--- src/rtl/stopwatch_pkg.sv ---
// stopwatch_pkg: FSM states, BCD digit vector, 7-seg codes and load clamp; STOPWATCH_COUNTDOWN_EN adds S_EXPIRED
package stopwatch_pkg;
`ifdef STOPWATCH_COUNTDOWN_EN
  typedef enum logic [1:0] {S_IDLE, S_RUN, S_PAUSE, S_EXPIRED} state_t;
`else
  typedef enum logic [1:0] {S_IDLE, S_RUN, S_PAUSE} state_t;
`endif
  typedef logic [3:0][3:0] bcd_t;
  localparam logic [6:0] SEG_0 = 7'h3F;
  localparam logic [6:0] SEG_1 = 7'h06;
  localparam logic [6:0] SEG_2 = 7'h5B;
  localparam logic [6:0] SEG_3 = 7'h4F;
  localparam logic [6:0] SEG_4 = 7'h66;
  localparam logic [6:0] SEG_5 = 7'h6D;
  localparam logic [6:0] SEG_6 = 7'h7D;
  localparam logic [6:0] SEG_7 = 7'h07;
  localparam logic [6:0] SEG_8 = 7'h7F;
  localparam logic [6:0] SEG_9 = 7'h6F;
  localparam logic [6:0] SEG_BLANK = 7'h00;

  function automatic logic [6:0] seg7(input logic [3:0] d);
    case (d)
      4'd0: seg7 = SEG_0;
      4'd1: seg7 = SEG_1;
      4'd2: seg7 = SEG_2;
      4'd3: seg7 = SEG_3;
      4'd4: seg7 = SEG_4;
      4'd5: seg7 = SEG_5;
      4'd6: seg7 = SEG_6;
      4'd7: seg7 = SEG_7;
      4'd8: seg7 = SEG_8;
      4'd9: seg7 = SEG_9;
      default: seg7 = SEG_BLANK;
    endcase
  endfunction

  function automatic bcd_t clamp_bcd(input bcd_t v, input logic [3:0] max_mt, input logic [3:0] max_mu);
    bcd_t c;
    for (int i = 0; i < 4; i++) c[i] = v[i] > 4'd9 ? 4'd9 : v[i];
    if (c[1] > 4'd5) c[1:0] = {4'd5, 4'd9};
    if (c[3] > max_mt || (c[3] == max_mt && c[2] > max_mu)) c[3:2] = {max_mt, max_mu};
    return c;
  endfunction
endpackage

--- src/rtl/stopwatch_timer_bcd_tick_divider.sv ---
// tick_divider: one-cycle tick every CLK_HZ/TICK_HZ enabled clocks; holds while disabled
module tick_divider #(
  parameter int CLK_HZ  = 50000000,
  parameter int TICK_HZ = 1
) (
  input  logic clk,
  input  logic rst,
  input  logic enable,
  input  logic restart,
  output logic tick
);
  localparam int DIV = CLK_HZ / TICK_HZ;
  localparam int W = $clog2(DIV);
  logic [W-1:0] cnt;
  assign tick = enable && cnt == W'(DIV - 1);
  always_ff @(posedge clk or posedge rst)
    if (rst) cnt <= '0;
    else if (restart) cnt <= '0;
    else if (enable) cnt <= tick ? '0 : cnt + W'(1);
endmodule

--- src/rtl/stopwatch_timer_bcd.sv ---
// stopwatch_timer_bcd: mm:ss BCD stopwatch with 7-seg output; STOPWATCH_COUNTDOWN_EN enables load, countdown and EXPIRED
module stopwatch_timer_bcd
  import stopwatch_pkg::*;
#(
  parameter int CLK_HZ  = 50000000,
  parameter int TICK_HZ = 1,
  parameter int MAX_MIN = 59
) (
  input  logic        clk,
  input  logic        rst,
  input  logic        start_stop,
  input  logic        clear,
  input  logic        mode_down,
  input  logic        load,
  input  logic [15:0] load_val,
  output logic [15:0] bcd,
  output logic [27:0] seg,
  output logic        running,
  output logic        led,
  output logic        wrap,
  output logic        expired
);
  localparam logic [3:0] MAX_MT = 4'(MAX_MIN / 10);
  localparam logic [3:0] MAX_MU = 4'(MAX_MIN % 10);
  state_t state, state_n;
  bcd_t cnt, cnt_n, inc, cnt_step;
  logic dir_down, tick, restart, load_acc, start_ok, s_top, at_max;

  tick_divider #(.CLK_HZ(CLK_HZ), .TICK_HZ(TICK_HZ)) u_div (
    .clk,
    .rst,
    .enable(state == S_RUN),
    .restart,
    .tick
  );

  assign start_ok = state == S_IDLE && start_stop && !clear && !load_acc;
  assign restart = state == S_IDLE && state_n == S_RUN;

  always_comb begin
    s_top = cnt[1:0] == 8'h59;
    at_max = s_top && cnt[3:2] == {MAX_MT, MAX_MU};
    inc = cnt;
    inc[0] = cnt[0] == 4'd9 ? 4'd0 : cnt[0] + 4'd1;
    if (cnt[0] == 4'd9) inc[1] = cnt[1] == 4'd5 ? 4'd0 : cnt[1] + 4'd1;
    if (s_top) inc[3:2] = cnt[2] == 4'd9 ? {cnt[3] + 4'd1, 4'd0} : {cnt[3], cnt[2] + 4'd1};
    if (at_max) inc = '0;
  end

`ifdef STOPWATCH_COUNTDOWN_EN
  bcd_t dec;
  logic s_bot, hit_zero;
  always_comb begin
    s_bot = cnt[1:0] == 8'h00;
    dec = cnt;
    dec[0] = cnt[0] == 4'd0 ? 4'd9 : cnt[0] - 4'd1;
    if (cnt[0] == 4'd0) dec[1] = cnt[1] == 4'd0 ? 4'd5 : cnt[1] - 4'd1;
    if (s_bot) dec[3:2] = cnt[2] == 4'd0 ? {cnt[3] - 4'd1, 4'd9} : {cnt[3], cnt[2] - 4'd1};
  end
  assign hit_zero = dec == '0;
  assign cnt_step = dir_down ? dec : inc;
  assign load_acc = load && state == S_IDLE;
  assign expired = state == S_EXPIRED;
  always_ff @(posedge clk or posedge rst)
    if (rst) dir_down <= 1'b0;
    else if (start_ok) dir_down <= mode_down;
`else
  logic unused_in;
  assign unused_in = ^{mode_down, load, load_val};
  assign cnt_step = inc;
  assign load_acc = 1'b0;
  assign dir_down = 1'b0;
  assign expired = 1'b0;
`endif

  always_comb begin
    state_n = state;
    case (state)
      S_IDLE:  if (start_ok) state_n = S_RUN;
      S_RUN:   if (start_stop) state_n = S_PAUSE;
      S_PAUSE: if (start_stop) state_n = S_RUN;
      default: state_n = state;
    endcase
`ifdef STOPWATCH_COUNTDOWN_EN
    if (start_ok && mode_down && cnt == '0) state_n = S_EXPIRED;
    if (state == S_RUN && tick && dir_down && hit_zero) state_n = S_EXPIRED;
    if (state == S_EXPIRED && start_stop) state_n = S_IDLE;
`endif
    if (clear) state_n = S_IDLE;
  end

  assign cnt_n = clear ? '0 : load_acc ? clamp_bcd(load_val, MAX_MT, MAX_MU) : tick ? cnt_step : cnt;

  always_ff @(posedge clk or posedge rst)
    if (rst) begin
      state <= S_IDLE;
      cnt <= '0;
      led <= 1'b0;
      wrap <= 1'b0;
    end else begin
      state <= state_n;
      cnt <= cnt_n;
      led <= !clear && (led ^ tick);
      wrap <= !clear && tick && !dir_down && at_max;
    end

  assign bcd = cnt;
  assign seg = {seg7(cnt[3]), seg7(cnt[2]), seg7(cnt[1]), seg7(cnt[0])};
  assign running = state == S_RUN;
endmodule

--- config.mk ---
export PLATFORM = asap7
export DESIGN_NAME = stopwatch_timer_bcd
export DESIGN_NICKNAME = d
export VERILOG_FILES = /design/src/rtl/stopwatch_pkg.sv /design/src/rtl/stopwatch_timer_bcd_tick_divider.sv /design/src/rtl/stopwatch_timer_bcd.sv
export SDC_FILE = /design/constraint.sdc
export NUM_CORES = 1
export LEC_CHECK = 0
export ABC_AREA = 1
export BUFFER_PORTS_ARGS = -buffer_cell BUFx2_ASAP7_75t_R
export CORE_AREA = 1.2 1.2 16.2 9
export CORNER = TC
export CTS_BUF_LIST = BUFx8_ASAP7_75t_R
export CTS_CLUSTER_DIAMETER = 5
export DETAILED_ROUTE_END_ITERATION = 8
export DIE_AREA = 0 0 17.4 10.2
export GPL_TIMING_DRIVEN = 0
export HOLD_SLACK_MARGIN = 8.0
export PLACE_DENSITY = 0.72
export SYNTH_ARGS = -nofsm -noshare
export SYNTH_HDL_FRONTEND = slang
export SYNTH_SLANG_ARGS = --single-unit
--- constraint.sdc ---
# times in ps, capacitances in fF
create_clock -name clk -period 795 [get_ports clk]
set_input_delay 0 -clock clk [delete_from_list [all_inputs] [get_ports clk]]
set_output_delay 0 -clock clk [all_outputs]
set_load 0.5 [all_outputs]
After elaboration in Yosys (flattened, before gate mapping):

Memories as Yosys holds them, arrays and structs flattened.
Cells that the tools add are included.

* mux-type cells: 16
* eq/ne operators: 9
* bitwise gates (word level): 1
* reduce and logical (&&, ||, !) cells: 18
* $add $sub $neg: 5

Operator list (number)
* 26-bit 2-to-1 mux: 3
* 16-bit 2-to-1 mux: 3
* 26-bit by 1-bit adder with 26-bit output, second input constant: 1
* 26-bit == test, second input constant: 1
* 4-bit by 1-bit adder with 4-bit output, second input constant: 4
* 8-bit by 7-bit == test with 1-bit output, second input constant: 2
* 8-bit 2-to-1 mux: 2
* 4-bit 2-to-1 mux: 3
* 3-bit nonzero test: 3
* 4-bit == test, second input constant: 2
* 1-bit logical AND: 8
* 2-bit 2-to-1 mux: 4
* 2-bit one-hot mux with 3 select lines: 1
* 2-bit by 1-bit == test with 1-bit output, second input constant: 2
* 4-bit by 3-bit == test with 1-bit output, second input constant: 1
* 2-bit AND reduction: 2
* 2-bit nonzero test: 2
* 3-bit AND reduction: 1
* 2-bit == test, second input constant: 1
* 2-bit zero test: 1
* 1-bit zero test: 1
* 1-bit bitwise XOR: 1

* logic and storage cells: 61
* memories: 4
* output and inout port bits: 48
* bits in registers: 46
* input bits: 22
* bits in read-only memories: 448

Memories
* (no name shown): words 16, bits a word 7, rd ports 1, clocked after Yosys merged registers in 0, wr ports 0, RTL line stopwatch_pkg.sv:22 `case (d)`
* (no name shown): words 16, bits a word 7, rd ports 1, clocked after Yosys merged registers in 0, wr ports 0, RTL line stopwatch_pkg.sv:22
* (no name shown): words 16, bits a word 7, rd ports 1, clocked after Yosys merged registers in 0, wr ports 0, RTL line stopwatch_pkg.sv:22
* (no name shown): words 16, bits a word 7, rd ports 1, clocked after Yosys merged registers in 0, wr ports 0, RTL line stopwatch_pkg.sv:22

Depth between registers and ports, before layout:

Gate-level depths: netlist (run 1).

* depth in word-level cells: 9
* gate-level depth with buffers: 11
* depth with buffers taken out: 10

Modules after synthesis:

A second synthesis (run 1) with hierarchy kept.

* cells, all modules: 464
* area, all modules: 57.839 um^2

Modules (own cells, without submodules)
* tick_divider: times used 1, sequential area each 9.856 um^2, cells each 231, area each 30.560 um^2
* stopwatch_timer_bcd: times used 1, sequential area each 7.582 um^2, cells each 233, area each 27.279 um^2

Worst setup path after synthesis (run 1):

Ideal clock, no wire load.

* path kind: reg-to-reg
* from: reg u_div.cnt[0]
* to: reg u_div.cnt[21]
* path slack: 505.6 ps
* stages on the path, launching flop included: 9
* library setup time: 23.7 ps
* buffers on the path: 0
* arrival time: 265.6 ps
* data required time: 771.3 ps
* period minus slack after synthesis: 289.4 ps
* cell sequence: DFFASRHQNx1 -> NOR2x2 -> NAND2x2 -> NOR2x2 -> NAND2x1 -> NOR2x1 -> NOR2x1 -> OAI21x1 -> OAI21x1

* cells in the longest elaborated chain, start to end: 5
* elaborated cells between the ends (all ways): 6
* classes of those cells: 1 x add/sub; 1 x eq/ne; 3 x mux; 1 x reduce/logical

Ends and longest elaborated chain
* start, declared: RTL line stopwatch_timer_bcd_tick_divider.sv:14 `logic [W-1:0] cnt;`
* start signal, assigned: RTL line stopwatch_timer_bcd_tick_divider.sv:19 `else if (enable) cnt <= tick ? '0 : cnt + W'(1);`
* branches (longest 2 deep; another with 26-bit by 1-bit adder with 26-bit output)
* 26-bit 2-to-1 mux (*) (2 in a row): RTL line stopwatch_timer_bcd_tick_divider.sv:19
* 26-bit 2-to-1 mux (*): RTL line stopwatch_timer_bcd_tick_divider.sv:18 `else if (restart) cnt <= '0;`

Every way passes the cells marked *. The select of a mux whose other input is x is not followed.
A chain may end at the register's enable or synchronous reset.

Worst setup path after layout (run 1):

Same ends and word-level chain as after synthesis.

==> run_results.csv, run 1 <==
group,metric,value,unit
run_status,run_status,"finished clean",
job,max_cap_viol_count,0,
final_layout,most-common-layout-cells,"66 x BUFx2_ASAP7_75t_R, 65 x INVx1_ASAP7_75t_R, 65 x NAND2x1_ASAP7_75t_R, 61 x NOR2x1_ASAP7_75t_R",
clock_tree,clock_latency,50,ps
timing,rsz0062_at_grt,"false",
critical_path,crit-reg2reg-capture,"u_div.cnt[21]",
clock_tree,cts_htree_levels,2,
critical_path,setup.worst_path.start_class,"flop",
worst_hold_path,hold_path_class,"input port to async pin",
route,drt_wl_total,1160,um
logic_synthesis,syn-instance-count,458,
route,first_iter_violations,38,
route,wirelength_m2,544,um
logic_synthesis,yosys.cell_types.count,32,
critical_path,timing.reg2reg.worst_path_depth,8,
grt,grtUsageTotal,8.06,%
grt,first_global_vias,3778,
critical_path,worst_ep_arrival_time,349,ps
logic_synthesis,per_instance_average_area_after_synthesis,0.120,um^2
grt,global_route_wire_length_before_repair,1840,um
timing,setup_viol,0,
critical_path,path_max_fanout,6,
placement,place.port_buffers,49,
logic_synthesis,number_of_register_bits_inferred_by_synthesis,46,
final_layout,most_common_cell_after_layout_fill_and_taps_aside,"BUFx2_ASAP7_75t_R",
final_layout,finish.net_count,588,
route,drc,0,
power_and_ir_drop,power_leakage,48.6,nW
placement,globalplace.congestion,0.597,
final_layout,drive_gt1_share,27.3,%
route,ant_nets,0,
floorplan,initial_core_util,48.7,%
route,vias,4234,
clock_tree,cts_root_buffer,"BUFx8_ASAP7_75t_R",
clock_tree,tritoncts_num_sinks,46,
power_and_ir_drop,peakVddDrop,951,uV
critical_path,r2r-start,"u_div.cnt[0]",
logic_synthesis,netlist_area,55.1,um^2
timing,clock-skew-final,3.33,ps
timing,clock.fmax,3150,MHz
final_layout,num_antenna_cells,0,
critical_path,reg2reg_setup_slack,478,ps
grt,overflow_left_after_global_routing,0,
timing,fin_crit,317,ps
route,avgViaCountPerCell,6.80,
critical_path,critical_path_class,"flop to flop",
route,drt_pass1_iterations,2,
timing,drv_slew,0,
timing,post_route_fraction_of_the_period_consumed_by_the_critical_path,39.9,%
timing,tightestPinTransition,137,ps
floorplan,die_h,10.2,um
route,drt-wirelength-per-cell,1.86,um
grt,grt_start_max_net_pins,28,
final_layout,synth_to_final_area_change,16.2,%
timing,maxSlewHeadroom,57.1,%
floorplan,placement_rows,28,
critical_path,timing.critical_path.required,827,ps
timing,timing_hold_violations_final,0,
clock_tree,clk_pin_slew_worst_paths,18,ps
power_and_ir_drop,total_power,0.000168,W
logic_synthesis,yosysWarningCount,1,
floorplan,core_region_area,113,um^2
timing,tns,0,ps
placement,dp_hpwl,930,um
power_and_ir_drop,power_density,2630,nW/um^2
logic_synthesis,synth_sequential_area_ratio,31.7,%
clock_tree,post_cts.repair.setup_buffers,0,
floorplan,dieArea,177,um^2
clock_tree,cts_tree,"done",
clock_tree,cts_buffer_depth,2,
floorplan,ios,70,
clock_tree,cts_made_buffers,5,
critical_path,setup.worst_path.end_class,"flop",
floorplan,die_w,17.4,um
route,m3_wirelength,452,um
route,m4WireLength,135,um
==> cells by family (layout without fill, tap and decap cells) <==
group / count (synthesis) / count (layout) / synth area share, %
and+or+nand+nor: 215 / 215 / 38.2
xor gates and xnor gates: 10 / 10 / 2.91
buffers and inverters: 91 / 155 / 8.84
DFF: 46 / 46 / 31.7
AOI/OAI and AO/OA: 94 / 94 / 18.2
other: 2 / 47 / 0.159
==> worst max path at each step <==
stage	startpoint	to	slack (ps)	cells past startpoint
floorplan	u_div.cnt[0]	u_div.cnt[21]	506	8
global placement	u_div.cnt[0]	u_div.cnt[25]	478	8
detailed placement	u_div.cnt[0]	u_div.cnt[21]	474	8
CTS	u_div.cnt[0]	u_div.cnt[21]	478	8
global route	u_div.cnt[0]	u_div.cnt[21]	463	8
finish	u_div.cnt[0]	u_div.cnt[21]	478	8
==> synth_stat cells <==
cell	number	area share [%]
AND4x1_ASAP7_75t_R	3	0.56
XOR2x2_ASAP7_75t_R	8	2.3
TIELOx1_ASAP7_75t_R	1	0.079
DFFASRHQNx1_ASAP7_75t_R	46	32
BUFx4f_ASAP7_75t_R	2	0.42
INVx1_ASAP7_75t_R	64	5.1
OAI22x1_ASAP7_75t_R	1	0.26
OA211x2_ASAP7_75t_R	9	1.9
XNOR2x2_ASAP7_75t_R	2	0.58
AO21x1_ASAP7_75t_R	24	3.8
TIEHIx1_ASAP7_75t_R	1	0.079
NOR2x2_ASAP7_75t_R	4	1.1
NAND3x1_ASAP7_75t_R	9	2.6
OR3x1_ASAP7_75t_R	9	1.4
NOR3x1_ASAP7_75t_R	13	3.8
OAI21x1_ASAP7_75t_R	27	5.7
AND2x4_ASAP7_75t_R	1	0.26
NAND2x1_ASAP7_75t_R	65	10
AND2x2_ASAP7_75t_R	18	2.9
AOI21x1_ASAP7_75t_R	14	3.0
AO32x1_ASAP7_75t_R	2	0.42
OR4x1_ASAP7_75t_R	4	0.74
OR2x2_ASAP7_75t_R	2	0.32
INVx3_ASAP7_75t_R	1	0.13
BUFx3_ASAP7_75t_R	6	0.95
NAND2x2_ASAP7_75t_R	4	1.1
BUFx2_ASAP7_75t_R	11	1.5
NOR2x1_ASAP7_75t_R	61	9.7
INVx2_ASAP7_75t_R	6	0.64
INVx4_ASAP7_75t_R	1	0.16
AND3x1_ASAP7_75t_R	22	3.5
OA21x2_ASAP7_75t_R	17	3.1
==> what timing repair did <==
action                                 CTS  global route
hold buffers                             6             0
endpoints found under the hold margin   35             0
setup endpoints to repair                0             0
resized for setup                        0             0
==> stage by stage <==
step / hold WS [ps] / utilization (%) / instances / setup WS (ps) / instance area [um^2]
finish: 9.76 / 56.6 / 623 / 478 / 64.0
floorplan: 18.6 / - / 503 / 506 / 57.1
global route: 13.7 / 56.6 / 623 / 463 / 64.0
global placement: 39.6 / 55.1 / 608 / 478 / 62.3
detailed placement: 33.0 / 55.3 / 609 / 474 / 62.5
CTS: 11.2 / 56.6 / 623 / 478 / 64.0
==> final cells by class <==
cell class                      instances  area [um^2]
Fill cell                             649         49.1
Multi-Input combinational cell        319         32.7
Sequential cell                        46         17.4
Timing Repair Buffer                   56         4.27
Inverter                               72         3.32
Tie cell                               47         2.06
Tap cell                               56         1.63
Buffer                                 19         1.56
Clock buffer                            5        0.875
Clock inverter                          3        0.160
==> sequential cells by signal, indices dropped and copies added (netlist names) <==
name	cells
bcd	16
state	2
led	1
wrap	1
u_div.cnt	26
==> worst max-delay path: stages (launching register included) <==
cell and delay [ps]:
DFFASRHQNx1_ASAP7_75t_R 77, NOR2x2_ASAP7_75t_R 32, NAND2x2_ASAP7_75t_R 28, NOR2x2_ASAP7_75t_R 18, NAND2x1_ASAP7_75t_R 22, NOR2x1_ASAP7_75t_R 35, NOR2x1_ASAP7_75t_R 48, OAI21x1_ASAP7_75t_R 23
OAI21x1_ASAP7_75t_R 15
==> metal layers <==
layer  global-route usage (%)  share of wire [%]  up-vias
M1                          -                  -     1624
M2                       22.5                 47     2316
M3                       13.3                 39      258
M4                       2.48                 12       36
M5                      0.990                2.3        0
M6                          0                  0        0
M7                          0                  0        -
==> where the power goes <==
part           internal (W)  switching [W]  total [W]
logic             0.0000313      0.0000366  0.0000679
clock network     0.0000225      0.0000233  0.0000458
registers         0.0000490     0.00000543  0.0000545
total              0.000103      0.0000653   0.000168
(Power assumes the default switching activity.)
==> run 2: changes to the inputs <==
==> constraint.sdc (replaced) <==
# times in ps, capacitances in fF
create_clock -name clk -period 330 [get_ports clk]
set_input_delay 0 -clock clk [delete_from_list [all_inputs] [get_ports clk]]
set_output_delay 0 -clock clk [all_outputs]
set_load 0.5 [all_outputs]
==> run 2 against run 1 <==
Against the previous run: count of clock-buffer cells in the layout unchanged; first-iteration DRC count grew 26%; cell area is 0.18% higher; fmax is 0.46% higher; clock skew hardly changed; worst hold slack hardly changed; combinational power increased by 140%; cell count stayed put; via count about the same; setup slack got worse by 460 ps; sequential power grew 140%; highest routed layer unchanged.
==> run_results.csv, run 2 (same netlist as run 1, synthesis figures left out) <==
group,metric,value,unit
clock_tree,cts_made_buffers,5,
final_layout,most-common-layout-cells,"66 x BUFx2_ASAP7_75t_R, 65 x INVx1_ASAP7_75t_R, 65 x NAND2x1_ASAP7_75t_R, 59 x NOR2x1_ASAP7_75t_R",
timing,tightestPinTransition,137,ps
critical_path,setup.worst_path.end_class,"flop",
final_layout,num_antenna_cells,0,
route,ant_nets,0,
clock_tree,cts_buffer_depth,2,
floorplan,ios,70,
final_layout,multiInputGateArea,32.8,um^2
power_and_ir_drop,power_density,6320,nW/um^2
power_and_ir_drop,peakVddDrop,2290,uV
power_and_ir_drop,total_power,0.000405,W
floorplan,core_region_area,113,um^2
power_and_ir_drop,pwr-share-seq,32.4,%
timing,drv_slew,0,
clock_tree,cts_tree,"done",
job,max_cap_viol_count,0,
critical_path,path_max_fanout,6,
clock_tree,tritoncts_num_sinks,46,
route,first_iter_violations,48,
power_and_ir_drop,p_int,0.000248,W
critical_path,critical_path_class,"flop to flop",
timing,maxSlewHeadroom,57.2,%
critical_path,setup.worst_path.start_class,"flop",
final_layout,finish.net_count,588,
route,drt-wirelength-per-cell,1.86,um
timing,post_route_fraction_of_the_period_consumed_by_the_critical_path,95.6,%
floorplan,placement_rows,28,
power_and_ir_drop,p_clk_share,27.3,%
critical_path,timing.critical_path.required,362,ps
route,vias,4235,
timing,timing_hold_violations_final,0,
placement,place.port_buffers,49,
timing,tns,0,ps
final_layout,drive_gt1_share,27.7,%
grt,first_global_vias,3778,
floorplan,die_w,17.4,um
final_layout,nFillCells,648,
clock_tree,post_cts.repair.setup_buffers,0,
final_layout,fin_util,56.7,%
grt,grtUsageTotal,8.06,%
floorplan,die_h,10.2,um
power_and_ir_drop,power_leakage,48.7,nW
route,drc,0,
timing,setup_viol,0,
floorplan,dieArea,177,um^2
final_layout,most_common_cell_after_layout_fill_and_taps_aside,"BUFx2_ASAP7_75t_R",
clock_tree,cts_root_buffer,"BUFx8_ASAP7_75t_R",
floorplan,initial_core_util,48.7,%
clock_tree,clk_pin_slew_worst_paths,18,ps
worst_hold_path,hold_path_class,"input port to async pin",
final_layout,largest_register_ff_count,26,
route,drt_wl_total,1160,um
timing,rsz0062_at_grt,"false",
final_layout,synth_to_final_area_change,16.4,%
clock_tree,cts_htree_levels,2,
timing,clock.fmax,3170,MHz
power_and_ir_drop,combinationalPowerShare,40.4,%
power_and_ir_drop,netSwitchingFraction,38.9,%
grt,grt_start_max_net_pins,28,
clock_tree,clock_latency,50,ps
timing,fin_crit,316,ps
placement,dp_hpwl,930,um
run_status,run_status,"finished clean",
timing,clock-skew-final,3.36,ps
placement,globalplace.congestion,0.597,
route,avgViaCountPerCell,6.80,
final_layout,largest-register,"u_div.cnt",
power_and_ir_drop,power_switching,0.000158,W
final_layout,register_area,17.4,um^2
route,drt_pass1_iterations,2,
critical_path,worst_ep_arrival_time,347,ps
grt,global_route_wire_length_before_repair,1840,um
grt,overflow_left_after_global_routing,0,
-- run 2: cell count changes in the layout (fill, tap and decap cells not counted) --
cell                before  now
NOR2x1_ASAP7_75t_R      61   59
NOR2x2_ASAP7_75t_R       4    6
-- run 2: worst paths after layout --
check	start	end	slack, ps	cells past startpoint
worst max-delay path	u_div.cnt[0]	bcd[14]	14	8
worst min-delay path	rst	bcd[13]	10	4
worst max register to register	u_div.cnt[0]	bcd[14]	14	8
worst min register to register	u_div.cnt[3]	u_div.cnt[3]	72	2
max in group asynchronous	rst	u_div.cnt[22]	239	5
min in group clk	clear	bcd[8]	13	5
-- run 2: final cells by class --
type                    count  share of cell area [%]
plain buffers              19                    2.43
clock buffers               5                    1.36
inverters                  72                    5.18
tie cells                  47                    3.21
well taps                  56                    2.55
clock inverters             3                   0.250
multi-input cells         319                    51.2
flip-flops and latches     46                    27.2
repair buffers             56                    6.66
-- run 2: repair_timing --
item	in CTS	in global routing
endpoints found under the setup margin	0	3
hold buffers	6	0
hold endpoints to repair	35	0
resized for setup	0	2
-- run 2: power groups by stage --
stage	logic [W]	clock network (W)	registers (W)
2_1_floorplan	0.000119	0	0.000132
3_3_place_gp	0.000159	0	0.000134
3_5_place_dp	0.000162	0	0.000134
4_1_cts	0.000164	0.000113	0.000131
5_1_grt	0.000172	0.000118	0.000132
6_report	0.000164	0.000110	0.000131
-- run 2: critical path: stages, from the launching register on --
cell and delay, ps:
DFFASRHQNx1_ASAP7_75t_R 77, NOR2x2_ASAP7_75t_R 32, NAND2x2_ASAP7_75t_R 28, NOR2x2_ASAP7_75t_R 18, NAND2x1_ASAP7_75t_R 26, OAI21x1_ASAP7_75t_R 34, NAND3x1_ASAP7_75t_R 44, NOR2x1_ASAP7_75t_R 22
NOR2x1_ASAP7_75t_R 15
-- run 2: through the flow --
stage	hold slack, ps	worst slack, ps	std cells	area, um^2
floorplan	18.6	40.6	503	57.1
CTS	11.2	12.5	623	64.0
global route	13.7	0.103	623	64.1
finish	9.76	14.4	623	64.1
global placement	39.6	13.0	608	62.3
detailed placement	33.0	9.42	609	62.5
-- run 2: metal layers --
metal	up-vias	wire length (um)	track usage (%)	share of wire, %
M7	-	0	0	0
M6	0	0	0	0
M5	0	27	0.990	2.3
M4	39	134	2.48	12
M3	260	452	13.3	39
M2	2312	543	22.5	47
M1	1624	-	-	-
==> run 3: changes to the inputs <==
--- a/config.mk
+++ b/config.mk
@@ -7,15 +7,17 @@
 export LEC_CHECK = 0
 export ABC_AREA = 1
 export BUFFER_PORTS_ARGS = -buffer_cell BUFx2_ASAP7_75t_R
-export CORE_AREA = 1.2 1.2 16.2 9
+export CORE_AREA = 1.2 1.2 16.6 9.2
 export CORNER = TC
 export CTS_BUF_LIST = BUFx8_ASAP7_75t_R
 export CTS_CLUSTER_DIAMETER = 5
 export DETAILED_ROUTE_END_ITERATION = 8
-export DIE_AREA = 0 0 17.4 10.2
+export DIE_AREA = 0 0 17.8 10.4
 export GPL_TIMING_DRIVEN = 0
 export HOLD_SLACK_MARGIN = 8.0
 export PLACE_DENSITY = 0.72
 export SYNTH_ARGS = -nofsm -noshare
 export SYNTH_HDL_FRONTEND = slang
+export SYNTH_HIERARCHICAL = 1
+export SYNTH_MINIMUM_KEEP_SIZE = 0
 export SYNTH_SLANG_ARGS = --single-unit
==> run 3 against run 2 <==
Against the previous run: fmax decreased by 3.0%; first-iteration DRC count increased by 65%; clock power increased by 6%; synthesized area increased by 5.0%; clock skew decreased by 0.34 ps; utilization increased by 0.57 points; routed wire length increased by 11%; critical path depth increased by 5; critical path type unchanged.
==> run_results.csv, run 3 <==
group,metric,value,unit
route,first_iter_violations,79,
floorplan,placement_rows,29,
logic_synthesis,yosys.cell_types.count,38,
final_layout,nFillCells,654,
route,drt_wl_total,1280,um
final_layout,synth_to_final_area_change,18.9,%
logic_synthesis,synthDominantCellAreaShare,30.1,%
critical_path,setup.worst_path.start_class,"flop",
logic_synthesis,netlist_area,57.8,um^2
placement,globalplace.congestion,0.607,
logic_synthesis,synthArstFlopShare,100,%
clock_tree,clock_latency,50,ps
route,wirelength_m2,575,um
timing,maxSlewHeadroom,24.7,%
logic_synthesis,per_instance_average_area_after_synthesis,0.125,um^2
logic_synthesis,netlist_top_cells_area,"DFFASRHQNx1_ASAP7_75t_R 30%, NOR2x1_ASAP7_75t_R 10%, NAND2x1_ASAP7_75t_R 6.5%",
job,max_cap_viol_count,0,
power_and_ir_drop,peakVddDrop,2280,uV
critical_path,critical_path_class,"flop to flop",
placement,place.port_buffers,50,
critical_path,timing.critical_path.required,364,ps
floorplan,die_h,10.4,um
logic_synthesis,synth_simple_gate_area_share,41.3,%
worst_hold_path,hold_path_class,"input port to async pin",
logic_synthesis,synthXorXnorAreaFrac,1.66,%
placement,dpl_worst_slack,-56.0,ps
grt,global_route_wire_length_before_repair,2030,um
clock_tree,tritoncts_num_sinks,46,
route,ant_nets,0,
power_and_ir_drop,p_int,0.000184,W
critical_path,path_max_fanout,4,
grt,overflow_left_after_global_routing,0,
final_layout,drive_gt1_share,31.8,%
power_and_ir_drop,power_density,4310,nW/um^2
final_layout,finish.cell_count_without_fillers,650,
placement,dp_cells,616,
floorplan,ios,70,
route,m3_wirelength,508,um
final_layout,register_area,17.4,um^2
run_status,run_status,"finished clean",
floorplan,dieArea,185,um^2
timing,timing_hold_violations_final,0,
timing,drv_slew,0,
route,vias,4558,
clock_tree,cts_made_buffers,5,
floorplan,die_w,17.8,um
route,drc,0,
final_layout,num_antenna_cells,0,
timing,tightestPinTransition,241,ps
timing,clock-skew-final,3.02,ps
timing,post_route_fraction_of_the_period_consumed_by_the_critical_path,98.6,%
timing,setup_viol,0,
clock_tree,clk_pin_slew_worst_paths,18,ps
logic_synthesis,synth_top_cell_by_area,"DFFASRHQNx1_ASAP7_75t_R",
clock_tree,cts_buffer_depth,2,
final_layout,most_common_cell_after_layout_fill_and_taps_aside,"NOR2x1_ASAP7_75t_R",
logic_synthesis,synthTopCellsByCount,"69 x NOR2x1_ASAP7_75t_R, 50 x INVx1_ASAP7_75t_R, 46 x DFFASRHQNx1_ASAP7_75t_R",
logic_synthesis,syn-instance-count,464,
route,drt_pass1_iterations,4,
logic_synthesis,synth_top_flop_cell,"DFFASRHQNx1_ASAP7_75t_R",
clock_tree,cts_htree_levels,2,
grt,grtUsageTotal,8.43,%
logic_synthesis,post-synth-top-count-cell,"NOR2x1_ASAP7_75t_R",
power_and_ir_drop,power_switching,0.000112,W
logic_synthesis,synth_fa_ha_area_share,0,%
final_layout,multiInputGateArea,35.3,um^2
floorplan,core_region_area,120,um^2
logic_synthesis,compound_cell_area_share_of_the_yosys_netlist,17.6,%
timing,layout_setup_ws,4.76,ps
route,drt-wirelength-per-cell,1.97,um
final_layout,largest_register_ff_count,26,
power_and_ir_drop,pwr-share-seq,38.0,%
critical_path,worst_ep_arrival_time,359,ps
floorplan,initial_core_util,48.2,%
critical_path,setup.worst_path.end_class,"flop",
timing,clock.fmax,3070,MHz
power_and_ir_drop,p_clk_share,39.4,%
timing,fin_crit,325,ps
placement,dp_hpwl,998,um
logic_synthesis,yosysWarningCount,33,
final_layout,largest-register,"u_div/cnt",
final_layout,finish.net_count,613,
route,avgViaCountPerCell,7.01,
power_and_ir_drop,combinationalPowerShare,22.6,%
grt,grt_start_max_net_pins,27,
power_and_ir_drop,power_leakage,61.1,nW
power_and_ir_drop,netSwitchingFraction,37.8,%
logic_synthesis,synth_sequential_area_ratio,30.1,%
grt,first_global_vias,3931,
timing,rsz0062_at_grt,"true",
route,m4WireLength,162,um
final_layout,most-common-layout-cells,"67 x NOR2x1_ASAP7_75t_R, 63 x BUFx2_ASAP7_75t_R, 49 x INVx1_ASAP7_75t_R, 46 x DFFASRHQNx1_ASAP7_75t_R, 46 x TIEHIx1_ASAP7_75t_R",
clock_tree,cts_root_buffer,"BUFx8_ASAP7_75t_R",
logic_synthesis,number_of_register_bits_inferred_by_synthesis,46,
clock_tree,cts_tree,"done",
logic_synthesis,largest_family_of_logic_cells_by_synthesized_area,"simple AND/OR/NAND/NOR gates",
run 3: per-stage QoR:
stage | utilization (%) | TNS (ps) | total power, W | hold WS, ps | instance area, um^2
4_1_cts | 56.7 | 0 | 0.000295 | 11.1 | 68.1
3_3_place_gp | 54.2 | -493 | 0.000175 | 39.7 | 65.1
6_report | 57.3 | 0 | 0.000296 | 10.4 | 68.8
2_1_floorplan | - | -72.6 | 0.000163 | 8.74 | 59.8
5_1_grt | 57.3 | -11.2 | 0.000307 | 13.7 | 68.8
3_5_place_dp | 54.2 | -497 | 0.000176 | 40.4 | 65.1
run 3: worst max-delay path: stages, from the launching register on:
cell,delay [ps]
DFFASRHQNx1_ASAP7_75t_R,68
NOR2x1_ASAP7_75t_R,24
AND2x4_ASAP7_75t_R,24
INVx3_ASAP7_75t_R,7
OR3x1_ASAP7_75t_R,28
NOR2x1_ASAP7_75t_R,13
AND3x4_ASAP7_75t_R,30
NOR2x2_ASAP7_75t_R,14
INVx3_ASAP7_75t_R,17
NAND2x2_ASAP7_75t_R,16
BUFx6f_ASAP7_75t_R,23
NOR2x2_ASAP7_75t_R,14
OAI21x1_ASAP7_75t_R,16
NOR2x2_ASAP7_75t_R,12
run 3: logic make-up (layout without fill, tap and decap cells):
kind of cell	count (synthesis)	after routing
simple gates	228	228
buf+inv	84	168
xor+xnor	6	6
other cells	3	47
compound gates	97	97
flops	46	46
run 3: path summary, 6_finish.rpt:
path	startpoint	end	slack, ps	depth (start not counted)
max in group asynchronous	rst	u_div/cnt[12]	260	3
min	rst	bcd[9]	10	3
max	u_div/cnt[22]	bcd[7]	5	13
min in group clk	clear	bcd[2]	13	4
max reg2reg	u_div/cnt[22]	bcd[7]	5	13
min reg2reg	u_div/cnt[5]	u_div/cnt[5]	67	1
run 3: layout make-up:
| class | count | area share (%) |
|---|---|---|
| clock inverter | 3 | 0.297 |
| tie | 47 | 2.99 |
| multi-input combinational | 331 | 51.3 |
| buffer | 15 | 2.37 |
| sequential | 46 | 25.4 |
| tap | 58 | 2.46 |
| clock buffer | 5 | 1.27 |
| timing repair buffer | 76 | 8.59 |
| inverter | 69 | 5.36 |
run 3: power by group through the flow:
stage,registers [W],logic (W),clock network (W)
after floorplan,0.000115,0.0000488,0
after global routing,0.000113,0.0000705,0.000123
final,0.000113,0.0000669,0.000117
after CTS,0.000113,0.0000639,0.000118
after detailed placement,0.000116,0.0000602,0
after global placement,0.000116,0.0000595,0
run 3: timing repair:
item | in CTS | in global routing
setup buffers | 14 | 7
pin swaps | 5 | 6
gates resized for setup | 5 | 2
setup endpoints to repair | 14 | 9
hold endpoints to repair | 25 | 0
hold buffers | 5 | 0
run 3: layer usage:
metal	part of all wire, %	global-route usage, %
M7	0	0
M6	0	0
M5	2.7	1.78
M4	13	2.52
M3	40	13.5
M2	45	23.7
